<file path="src/rtl/mul_ctrl_pkg.sv">
// Shared types and constants for the HI/LO multiply sequencing controller.
package mul_ctrl_pkg;

    typedef enum logic [1:0] {
        IDLE    = 2'd0,
        ISSUE   = 2'd1,
        WAIT    = 2'd2,
        CAPTURE = 2'd3
    } mul_state_e;

    localparam logic MF_SEL_LO       = 1'b0;
    localparam logic MF_SEL_HI       = 1'b1;
    localparam int   MUL_LATENCY_DEF = 33;
    localparam int   CNT_W           = 7;

endpackage

</file>
<file path="src/rtl/mul_sign_adjust.sv">
// Sign conditioning around an unsigned multiplier: operand magnitudes in,
// optional 64-bit two's-complement negation of the product out.
module mul_sign_adjust (
    input  logic [31:0] op_a,
    input  logic [31:0] op_b,
    input  logic        neg,
    input  logic [63:0] prod_in,
    output logic [31:0] mag_a,
    output logic [31:0] mag_b,
    output logic [63:0] prod_out
);

    // -2^31 maps onto 0x80000000, which is representable as an unsigned magnitude
    assign mag_a    = op_a[31] ? (~op_a + 32'd1) : op_a;
    assign mag_b    = op_b[31] ? (~op_b + 32'd1) : op_b;
    assign prod_out = neg ? (~prod_in + 64'd1) : prod_in;

endmodule

</file>
<file path="src/rtl/mul_hilo_ctrl.sv">
// Sequencing controller for the iterative 32x32 multiplier with HI/LO commit.
// Optional signed support is compiled in with the MULCTRL_SIGNED_EN macro.
module mul_hilo_ctrl
    import mul_ctrl_pkg::*;
#(
    parameter int MUL_LATENCY = MUL_LATENCY_DEF
) (
    input  logic        clk,
    input  logic        reset,
    input  logic        mul_req,
    input  logic        mul_signed,
    input  logic [31:0] op_a,
    input  logic [31:0] op_b,
    input  logic        mf_req,
    input  logic        mf_sel,
    output logic [31:0] mf_data,
    output logic        mf_valid,
    output logic        stall,
    output logic        busy,
    output logic [31:0] hi,
    output logic [31:0] lo,
    output logic        m_start,
    output logic [31:0] m_dataA,
    output logic [31:0] m_dataB,
    input  logic [63:0] m_ans
);

    mul_state_e       state;
    mul_state_e       state_nxt;
    logic [CNT_W-1:0] cnt;
    logic             accept;
    logic [31:0]      opa_cond;
    logic [31:0]      opb_cond;
    logic [63:0]      prod_adj;

`ifdef MULCTRL_SIGNED_EN
    logic [31:0] mag_a;
    logic [31:0] mag_b;
    logic        sign_neg;

    mul_sign_adjust u_sign_adjust (
        .op_a     (op_a),
        .op_b     (op_b),
        .neg      (sign_neg),
        .prod_in  (m_ans),
        .mag_a    (mag_a),
        .mag_b    (mag_b),
        .prod_out (prod_adj)
    );

    assign opa_cond = mul_signed ? mag_a : op_a;
    assign opb_cond = mul_signed ? mag_b : op_b;

    always_ff @(posedge clk) begin
        if (reset) begin
            sign_neg <= 1'b0;
        end else if (accept) begin
            sign_neg <= mul_signed & (op_a[31] ^ op_b[31]);
        end
    end
`else
    logic unused_mul_signed;

    assign unused_mul_signed = mul_signed;
    assign opa_cond          = op_a;
    assign opb_cond          = op_b;
    assign prod_adj          = m_ans;
`endif

    assign accept = (state == IDLE) && mul_req;

    always_ff @(posedge clk) begin
        if (reset) begin
            state <= IDLE;
        end else begin
            state <= state_nxt;
        end
    end

    always_comb begin
        state_nxt = state;
        case (state)
            IDLE:    if (mul_req) state_nxt = ISSUE;
            ISSUE:   state_nxt = WAIT;
            WAIT:    if (cnt == CNT_W'(MUL_LATENCY - 1)) state_nxt = CAPTURE;
            CAPTURE: state_nxt = IDLE;
            default: state_nxt = IDLE;
        endcase
    end

    // Operands stay registered from acceptance until the product is committed.
    always_ff @(posedge clk) begin
        if (reset) begin
            cnt     <= '0;
            m_start <= 1'b0;
            m_dataA <= '0;
            m_dataB <= '0;
            hi      <= '0;
            lo      <= '0;
        end else begin
            m_start <= accept;
            case (state)
                IDLE: begin
                    if (mul_req) begin
                        m_dataA <= opa_cond;
                        m_dataB <= opb_cond;
                    end
                end
                ISSUE:   cnt <= '0;
                WAIT:    cnt <= cnt + 1'b1;
                CAPTURE: {hi, lo} <= prod_adj;
                default: cnt <= '0;
            endcase
        end
    end

    assign busy     = (state != IDLE);
    assign stall    = (mul_req | mf_req) & busy;
    assign mf_valid = mf_req & ~busy;
    // Reads see the committed registers, so a read alongside a new multiply returns old HI/LO.
    assign mf_data  = (mf_sel == MF_SEL_HI) ? hi : lo;

endmodule
</file>
<file path="config.mk">
export PLATFORM = asap7
export DESIGN_NAME = mul_hilo_ctrl
export DESIGN_NICKNAME = d
export VERILOG_FILES = /design/src/rtl/mul_ctrl_pkg.sv /design/src/rtl/mul_sign_adjust.sv /design/src/rtl/mul_hilo_ctrl.sv
export SDC_FILE = /design/constraint.sdc
export NUM_CORES = 1
export LEC_CHECK = 0
export ABC_AREA = 0
export BUFFER_PORTS_ARGS = -buffer_cell BUFx2_ASAP7_75t_R
export CAP_MARGIN = 0
export CORE_ASPECT_RATIO = 2
export CORE_MARGIN = 0.75
export CORE_UTILIZATION = 45
export CORNER = BC
export DETAILED_ROUTE_END_ITERATION = 7
export PLACE_DENSITY = 0.84
export SETUP_SLACK_MARGIN = 40.0
export SLEW_MARGIN = 40
export SYNTH_ARGS = -nofsm -noshare
export SYNTH_HDL_FRONTEND = slang
export SYNTH_SLANG_ARGS = --single-unit
</file>
<file path="constraint.sdc">
# times in ps, capacitances in fF
create_clock -name clk -period 150 [get_ports clk]
set_clock_uncertainty 10 [all_clocks]
set_input_delay 7.5 -clock clk [delete_from_list [all_inputs] [get_ports clk]]
set_output_delay 7.5 -clock clk [all_outputs]
set_load 3 [all_outputs]
</file>
After elaboration in Yosys (flattened, before gate mapping)
Cells that the tools add are included.
{"block": "totals", "reg_bits": 138, "inputBits": 134, "out_inout_bits": 164, "word_cells": 29}
{"block": "op_classes", "addsub": 1, "eq_ne": 6, "mux": 5, "bitwise_logic": 4, "reduce_logical": 6}
{"operator": "2-to-1 mux 32 bit", "n": 1}
{"operator": "one-hot mux 7 bit (2 select lines)", "n": 1}
{"operator": "one-hot mux 2 bit (4 select lines)", "n": 1}
{"operator": "adder 7 x 1 -> 7 bit, second input constant", "n": 1}
{"operator": "== test 7 x 6 -> 1 bit, second input constant", "n": 1}
{"operator": "== test 2 bit, second input constant", "n": 2}
{"operator": "2-to-1 mux 2 bit", "n": 2}
{"operator": "inequality test 2 bit, second input constant", "n": 2}
{"operator": "AND reduction 2 bit", "n": 2}
{"operator": "nonzero test 2 bit", "n": 2}
{"operator": "bitwise AND 1 bit", "n": 2}
{"operator": "== test 2 x 1 -> 1 bit, second input constant", "n": 1}
{"operator": "zero test 2 bit", "n": 1}
{"operator": "logical AND 1 bit", "n": 1}
{"operator": "NOT 1 bit", "n": 1}
{"operator": "bitwise OR 1 bit", "n": 1}

Longest topological paths before layout
Gate-level depths: netlist of the first run.
{"block": "depth", "ltp_word": 3, "depth_mapped": 5, "ltp_nobuf": 4}

Worst setup path after synthesis of the first run
No wires, ideal clock.
{"block": "synth_path", "path_kind": "reg2reg", "from": "register state[1]", "to": "register m_dataA[0]", "setup_time_ps": 15.2, "arrival_ps": 140.3, "t_required_ps": 124.8, "path_slack_ps": -15.5, "path_stages_with_launch": 5, "n_path_buf": 2, "period_less_slack_ps": 165.5, "path_cell_list": "DFFHQNx1 -> AND3x1 -> BUFx3 -> BUFx4f -> OA211x2"}
{"block": "synth_between", "elab_chain_cells": 2}
{"element": "start: declaration", "line_no": "mul_hilo_ctrl.sv:28", "text": "mul_state_e state;"}
{"element": "start signal: assignment", "line_no": "mul_hilo_ctrl.sv:76", "text": "state <= state_nxt;"}
{"element": "zero test 2 bit", "line_no": "mul_hilo_ctrl.sv:102", "text": "case (state)"}
{"element": "AND reduction 2 bit (no source line)"}
{"element": "end signal: assignment", "line_no": "mul_hilo_ctrl.sv:105", "text": "m_dataA <= opa_cond;"}
{"element": "end: declaration", "line_no": "mul_hilo_ctrl.sv:23", "text": "output logic [31:0] m_dataA,"}
No other way between the ends.
A chain may end at the register's enable or synchronous reset.

Final worst setup path of the first run
{"block": "layout_path", "from": "register state[0]", "to": "output stall"}
{"block": "layout_between", "elab_chain_cells": 2}
{"element": "nonzero test 2 bit", "line_no": "mul_hilo_ctrl.sv:117", "text": "assign busy = (state != IDLE);"}
{"element": "bitwise AND 1 bit", "line_no": "mul_hilo_ctrl.sv:118", "text": "assign stall = (mul_req | mf_req) & busy;"}
{"element": "end: declaration", "line_no": "mul_hilo_ctrl.sv:18", "text": "output logic stall,"}
No other way between the ends.

==> results of run 1 <==
-- metal layers --
metal	track usage, %	routed length, microns
M7	0	0
M6	0	0
M5	6.09	304
M4	4.73	471
M3	33.4	2290
M2	24.9	1120
-- repair_timing --
action	in CTS	in global routing
endpoints found under the hold margin	138	129
resized for setup	102	220
hold buffers	248	206
pin swaps	48	15
gates cloned	1	6
setup buffers	71	53
endpoints found under the setup margin	302	302
-- cells in the final DEF (no fill, tap or decap), types with 2 or more instances in the layout --
cell,count
INVx2,36
NAND2x1,89
AND3x1,4
OA21x2,38
NAND2x2,11
NOR2x1,2
INVx5,2
BUFx2,589
OA211x2,128
AOI21x1,3
AND4x1,3
BUFx4f,5
BUFx6f,89
DFFHQNx1,135
INVx3,5
BUFx3,226
BUFx10,17
BUFx24,3
AO21x1,3
OR4x1,3
OAI21x1,2
AND3x2,2
OR3x1,67
INVx1,103
AND2x2,5
DFFHQNx2,3
BUFx12f,13
-- worst min-delay path, stage by stage --
cell	delay [ps]
BUFx2	11
BUFx2	12
BUFx2	12
BUFx2	12
BUFx2	12
OA211x2	21
-- worst max-delay path by stage --
stage                     startpoint  endpoint  slack (ps)  cells past startpoint
after floorplan             state[0]    lo[15]         -12                      5
after global placement      state[1]    hi[31]         -18                      4
after detailed placement    state[1]    hi[21]         -19                      4
after CTS                   state[0]     stall         -46                      5
after global routing        state[0]     stall         -51                      5
final                       state[0]     stall         -46                      5
-- sequential cells by signal (all words and copies together), names as in the netlist --
register / cells
m_dataA: 32
lo: 32
hi: 32
m_dataB: 32
cnt: 7
m_start: 1
state: 2
-- metrics by stage --
stage | TNS (ps) | instance area, sq um
floorplan | -1113 | 90.4
global placement | -1689 | 114
detailed placement | -1834 | 114
CTS | -3754 | 148
global route | -5387 | 175
finish | -4571 | 175
-- power by group through the flow --
stage          Combinational [mW]  Clock [mW]  Sequential (mW)
6_report                     1.23        1.64             1.54
5_1_grt                      1.26        1.67             1.54
4_1_cts                     0.935        1.62             1.53
3_5_place_dp                0.686           0             1.58
3_3_place_gp                0.680           0             1.58
2_1_floorplan               0.470           0             1.58
-- final cells by class --
class                      instances  area share (%)
multi-input combinational        370            21.8
clock buffer                      26            3.10
tap                              146            2.44
sequential                       138            23.1
timing repair buffer             918            45.5
inverter                         141            3.88
clock inverter                     6           0.284
-- cells by family (layout without fill, tap and decap cells) --
kind of cell,count (synthesis),count (layout)
xor gates and xnor gates,1,1
AOI/OAI and AO/OA,176,176
buffers and inverters,200,1091
DFF,138,138
and+or+nand+nor,193,193
==> reports/metrics.yaml, run 1 <==
regArea_sq_um: 40.3
synth-async-reset-ratio_pct: 0
drtPass1Iterations: 4
synth-xor-area-share_pct: 0.179
synth_comb_area_leader: "compound AO/OA/AOI/OAI gates"
antenna_left: 0
wl_per_cell_microns: 2.40
p_sw_mw: 1.17
clkLatencyLatePin_ps: 62
sw_frac_of_total_pct: 26.5
clockBufferDepth: 2
synth_common_cells: "INVx1, DFFHQNx1, OA211x2"
core.rowCount: 73
synth-compound-area-share_pct: 22.2
cts.sinks: 138
violations: "negative setup slack"
peakVddDrop_mv: 12.6
grt_pass1_wl_mm: 4.56
fin_cells: 1745
report.final.slew_viol_count: 0
crit_chain: "BUFx6f, NAND2x2, BUFx6f, OA21x2, BUFx6f"
syn_nets: 842
grt_pass1_vias: 9361
gp_congestion: 0.559
power_mw: 4.41
min_path_cells: 6
yosysMostFrequentCell: "INVx1"
dpl.cell_count: 1128
end_kind: "primary output"
cts_buffers: 17
leakagePower_nw: 132
hold_path_end: "lo[9]"
syn2layout_area_growth_pct: 95.1
synth_fa_ha_area_share_pct: 0
grt_max_degree: 45
whs_ps: 3.29
worst_slack_ps: -45.9
p_clk_share_pct: 37.2
synth_ff_type: "DFFHQNx1"
num_io_pins: 298
post-route-min-period_ps: 196
worst_path_max_delay_cell: "DFFHQNx2"
final_util_pct: 89.1
numPortBuffers: 296
slew_headroom_pct: 77.5
path_class: "reg2out"
avgSynthCellArea_sq_um: 0.126
synth.distinct_cells: 30
post-route-period-util_pct: 131
synth-simple-area-share_pct: 19.2
worst-endpoint-required_ps: 133
crit_fanout: 3
ys_seq_area_share_pct: 45.0
r2r_cells: 5
drt_iter0_markers: 174
netlist_top_cells_area: "DFFHQNx1, OA211x2, NAND2x1"
reg2reg_to: "hi[2]"
fin_nets: 1720
finalSetupViolations: 214
dieArea_sq_um: 246
grt_overflow: 0
yosysTopAreaCellShare_pct: 45.0
hold_path_class: "in2reg"
power_density_mw_per_mm2: 25300
final-hold-violation-count: 0
r2r_start: "state[1]"
clk_pin_slew_ps: 12
min_from: "m_ans[9]"
tightest_slew_ps: 72.1
routed_wl_mm: 4.19
slowest_delay_ps: 44
cp.buffers_inverters: 3
p_seq_share_pct: 34.9
crit_family: "buffers and inverters"
multiInputGateArea_sq_um: 38.0
cts-root-buf: "BUFx4"
die_h_microns: 21.4
crit_arrival_ps: 178
drt-vias-per-instance: 6.50
synth_top_area_cell: "DFFHQNx1"
clock.fmax_mhz: 5100
fp.coreArea_sq_um: 196
htreeDepth: 4
dp_hpwl_mm: 1.68
synth_warnings: 1
fp.dieW_microns: 11.5
internal_power_mw: 3.24
cts_tree: "done"
drive_gt1_share_pct: 74.0
combinationalPowerShare_pct: 27.9
ys_seq_elements: 138
cp_common_cell: "BUFx6f"
fillCellCount: 479
r2r_slack_ps: -38
max_cap_viol_count: 0
initial_core_util_pct: 45.7
syn_area_sq_um: 89.5
vias: 11400
synthCells: 708
track_usage_pct: 14.3
n_antenna_cell: 0
rsz0062_at_grt: "true"
drc: 0
run_status: "finished, violations left"
start_kind: "flip-flop"
dp_slack_ps: -19.0
(Power assumes the default switching activity.)
==> inputs of run 2 (changes only) <==
==> constraint.sdc (replaced) <==
# times in ps, capacitances in fF
create_clock -name clk -period 170 [get_ports clk]
set_clock_uncertainty 10 [all_clocks]
set_input_delay 8.5 -clock clk [delete_from_list [all_inputs] [get_ports clk]]
set_output_delay 8.5 -clock clk [all_outputs]
set_load 3 [all_outputs]
==> reports/metrics.yaml, run 2 (synthesized netlist as in run 1, its figures left out) <==
run_status: "finished, violations left"
violations: "negative setup slack"
die_h_microns: 21.4  # unchanged
core.rowCount: 73  # unchanged
htreeDepth: 4  # unchanged
clock.fmax_mhz: 5090
routed_wl_mm: 3.83  # -8.7%
final_cell_mix: "BUFx2, DFFHQNx1, OA211x2"
grt_pass1_vias: 9269  # -0.98%
dp_hpwl_mm: 1.65  # -2.1%
finalSetupViolations: 59  # -72%
whs_ps: 3.50  # +0.210 ps
grt_pass1_wl_mm: 4.57  # +0.33%
post-route-period-util_pct: 116
p_sw_mw: 0.986  # -16%
n_antenna_cell: 0  # unchanged
fp.coreArea_sq_um: 196  # unchanged
tightest_slew_ps: 63.9  # -8.25 ps
grt_max_degree: 37  # -18%
wl_per_cell_microns: 2.25  # -6.4%
post-route-min-period_ps: 196
fillCellCount: 606  # +27%
crit_fanout: 3  # unchanged
cts-root-buf: "BUFx4"
report.final.slew_viol_count: 0  # unchanged
drive_gt1_share_pct: 72.4  # -1.6 points
max_cap_viol_count: 0  # unchanged
dieArea_sq_um: 246  # unchanged
rsz0062_at_grt: "true"
worst-endpoint-required_ps: 152  # +19 ps
grt_overflow: 0  # unchanged
cts_buffers: 17  # unchanged
p_clk_share_pct: 37.3  # about the same
clk_pin_slew_ps: 12  # about the same
start_kind: "flip-flop"
peakVddDrop_mv: 11.1  # -12%
fin_nets: 1677  # -2.5%
hold_path_class: "in2reg"
vias: 10900  # -3.8%
leakagePower_nw: 118  # -10%
fp.dieW_microns: 11.5  # unchanged
crit_arrival_ps: 178  # about the same
final_common_cell: "BUFx2"
cts_tree: "done"
final-hold-violation-count: 0  # unchanged
slew_headroom_pct: 80.0  # +2.6 points
clkLatencyLatePin_ps: 63  # about the same
drtPass1Iterations: 4  # unchanged
syn2layout_area_growth_pct: 85.6
drt_iter0_markers: 200  # +15%
worst_slack_ps: -26.5  # +19.5 ps
cts.sinks: 138  # unchanged
initial_core_util_pct: 45.7  # unchanged
clockBufferDepth: 2  # unchanged
numPortBuffers: 296  # unchanged
path_class: "reg2out"
power_density_mw_per_mm2: 22400  # -11%
power_mw: 3.72  # -16%
num_io_pins: 298  # unchanged
drc: 0  # unchanged
track_usage_pct: 14.5  # +0.18 points
gp_congestion: 0.568  # +1.4%
sw_frac_of_total_pct: 26.5  # -0.066 points
p_seq_share_pct: 36.5  # +1.6 points
end_kind: "primary output"
combinationalPowerShare_pct: 26.2  # -1.7 points
antenna_left: 0  # unchanged
drt-vias-per-instance: 6.42  # -1.4%
internal_power_mw: 2.74  # -16%
[run 2: stage by stage]
step                area, sq um  setup WS (ps)  util [%]  TNS, ps  std cells
finish                      166          -26.5      84.8     -491       1702
global route                166          -32.1      84.8     -714       1702
CTS                         150          -27.9      76.3     -362       1488
detailed placement          114         -0.618      58.4    -1.28       1128
global placement            114          0.691      58.4        0       1128
floorplan                  90.4           7.61         -        0        708
[run 2: power groups by stage]
stage | registers [mW] | clock network (mW) | logic, mW
finish | 1.36 | 1.39 | 0.975
global route | 1.36 | 1.43 | 0.997
CTS | 1.36 | 1.39 | 0.820
detailed placement | 1.40 | 0 | 0.601
global placement | 1.40 | 0 | 0.597
floorplan | 1.39 | 0 | 0.414
[run 2: worst paths after layout]
path / from / endpoint / slack, ps / cells past startpoint
worst max-delay path: state[0] / stall / -26 / 5
worst min-delay path: op_b[11] / m_dataB[11] / 4 / 6
worst max register to register: state[0] / m_dataA[13] / -16 / 5
worst min register to register: cnt[6] / cnt[6] / 37 / 2
[run 2: cell type report]
type                       instances  area (sq um)  share of cell area (%)
clock buffer                      26          5.16                    3.11
clock inverter                     6         0.525                   0.316
inverter                         141          6.62                    3.99
multi-input combinational        370          37.9                    22.8
sequential                       138          40.3                    24.3
tap                              146          4.26                    2.56
timing repair buffer             875          71.3                    42.9
[run 2: per-layer routing]
layer  global-route usage (%)  up-vias  share of wire [%]  wire, microns
M1                          -     4001                  -              -
M7                          0        -               0.10              4
M2                       25.3     5566                 27           1050
M3                       33.6     1096                 54           2090
M4                       4.88      249                 11            427
M6                          0        2              0.026              1
M5                       6.21        5                6.8            260
[run 2: repair_timing]
| item | CTS | global route |
|---|---|---|
| gates cloned | 3 | 0 |
| gates resized for setup | 139 | 29 |
| pin swaps | 29 | 8 |
| endpoints found under the hold margin | 135 | 129 |
| hold buffers | 249 | 206 |
| setup buffers | 76 | 8 |
| endpoints found under the setup margin | 302 | 302 |
[run 2: worst max-delay path: stages (launching register included)]
cell,delay [ps]
DFFHQNx2,44
BUFx6f,16
NAND2x2,11
BUFx6f,14
OA21x2,16
BUFx6f,13
==> inputs of run 3 (changes only) <==
==> constraint.sdc (replaced) <==
# times in ps, capacitances in fF
create_clock -name clk -period 180 [get_ports clk]
set_clock_uncertainty 10 [all_clocks]
set_input_delay 9 -clock clk [delete_from_list [all_inputs] [get_ports clk]]
set_output_delay 9 -clock clk [all_outputs]
set_load 3 [all_outputs]
==> reports/metrics.yaml, run 3 (synthesized netlist as in run 1, its figures left out) <==
crit_chain: "NAND2x2, BUFx6f, OA21x2, BUFx6f"
worst-endpoint-required_ps: 161  # +10 ps
gp_congestion: 0.552  # -2.7%
routed_wl_mm: 4.12  # +7.6%
tightest_slew_ps: 72.1  # +8.29 ps
grt_pass1_wl_mm: 4.79  # +4.7%
clk_pin_slew_ps: 12  # about the same
clock.fmax_mhz: 5300
fp.dieW_microns: 11.5  # unchanged
setup-tns-final_ps: -58.9  # +432 ps
finalSetupViolations: 12  # -80%
max_cap_viol_count: 0  # unchanged
initial_core_util_pct: 45.7  # unchanged
run_status: "finished, violations left"
path_class: "reg2out"
leakagePower_nw: 128  # +7.9%
power_density_mw_per_mm2: 20900  # -6.7%
fillCellCount: 536  # -12%
grt_max_degree: 62  # +68%
regArea_sq_um: 40.3  # unchanged
cp_common_cell: "BUFx6f"
multiInputGateArea_sq_um: 38.3  # +0.96%
fin_nets: 1705  # +1.7%
dieArea_sq_um: 246  # unchanged
post-route-period-util_pct: 105
clkLatencyLatePin_ps: 63  # about the same
grt_overflow: 0  # unchanged
htreeDepth: 4  # unchanged
whs_ps: 4.14  # +0.641 ps
end_kind: "primary output"
worst_slack_ps: -8.80  # +17.7 ps
slowest_delay_ps: 46  # +2 ps
crit_fanout: 3  # unchanged
cts_tree: "done"
clockBufferDepth: 2  # unchanged
report.final.slew_viol_count: 0  # unchanged
drt_iter0_markers: 227  # +14%
fin_cells: 1729  # +1.6%
cts_buffers: 17  # unchanged
grt_pass1_vias: 9539  # +2.9%
slew_headroom_pct: 77.5  # -2.6 points
numPortBuffers: 296  # unchanged
post-route-min-period_ps: 189
crit_arrival_ps: 170  # -8 ps
cts.sinks: 138  # unchanged
core.rowCount: 73  # unchanged
drtPass1Iterations: 4  # unchanged
drt-vias-per-instance: 6.56  # +2.3%
track_usage_pct: 15.3  # +0.75 points
syn2layout_area_growth_pct: 91.8
final_cell_mix: "BUFx2, DFFHQNx1, OA211x2"
start_kind: "flip-flop"
die_h_microns: 21.4  # unchanged
cts-root-buf: "BUFx4"
violations: "negative setup slack"
final_util_pct: 87.6  # +2.8 points
dpl.cell_count: 1122  # -0.53%
fp.coreArea_sq_um: 196  # unchanged
antenna_left: 0  # unchanged
vias: 11300  # +3.9%
dp_hpwl_mm: 1.64  # -0.35%
n_antenna_cell: 0  # unchanged
wl_per_cell_microns: 2.38  # +5.9%
peakVddDrop_mv: 12.4  # +12%
drc: 0  # unchanged
rsz0062_at_grt: "true"
drive_gt1_share_pct: 73.5  # +1.1 points
final-hold-violation-count: 0  # unchanged
num_io_pins: 298  # unchanged
hold_path_class: "in2reg"
final_common_cell: "BUFx2"
worst_path_max_delay_cell: "DFFHQNx2"
## run 3: changes by cell type in the layout (fill, tap and decap cells not counted), moves of 2 or more
cell,previous run,this run
BUFx3,109,114
BUFx2,686,680
BUFx6f,79,86
BUFx4f,4,10
BUFx12f,0,12
BUFx12,4,2
BUFx4,1,3
OR2x6,0,3
INVx1,114,105
INVx2,23,34
INVx3,7,5
## run 3: where the power goes
part           internal (mW)  total [mW]  switching, mW  leakage (nW)
Sequential              1.25        1.29         0.0335          22.7
Combinational          0.555       0.976          0.420          99.8
Clock                  0.815        1.33          0.513          5.29
Total                   2.62        3.59          0.967           128
## run 3: worst max-delay path, delay by kind of cell (launching register included)
family / cells / cell delay (ps)
AO/OA/AOI/OAI: 1 / 16
buffers and inverters: 2 / 27
flip-flops: 1 / 46
AND/OR/NAND/NOR: 1 / 16
## run 3: layer usage
metal  part of all wire, %  up-vias  global-route usage [%]  wire, microns
M1                       -     4058                       -              -
M2                      27     5834                    26.4           1110
M3                      54     1189                    35.7           2230
M4                      11      260                    5.13            467
M5                     7.4        4                    6.34            304
M6                   0.024        4                       0              1
M7                    0.29        -                       0             12
## run 3: cell type report
cell class                 count  share of cell area, %
multi-input combinational    372                   22.3
timing repair buffer         901                   44.5
inverter                     141                   3.92
clock buffer                  25                   2.99
clock inverter                 6                  0.314
tap                          146                   2.48
sequential                   138                   23.5
## run 3: worst paths after layout
path                                   from          end  slack [ps]  depth (start not counted)
worst max register to register     state[1]  m_dataA[12]          -6                          8
worst min-delay path              m_ans[25]       lo[25]           4                          6
worst max-delay path               state[0]        stall          -9                          4
worst min register to register  m_dataB[11]  m_dataB[11]          42                          2
## run 3: metrics by stage
step | cell area (sq um) | worst slack, ps | total power [mW]
global placement | 114 | 6.59 | 1.87
floorplan | 90.4 | 17.6 | 1.71
detailed placement | 114 | 6.43 | 1.88
finish | 172 | -8.80 | 3.59
global route | 172 | -14.3 | 3.64
CTS | 151 | -8.58 | 3.39
## run 3: what timing repair did
item | CTS | global route
setup buffers | 70 | 38
hold buffers | 249 | 207
pin swaps | 30 | 28
resized for setup | 184 | 55
endpoints found under the hold margin | 138 | 130
setup endpoints to repair | 301 | 302
gates cloned | 11 | 1
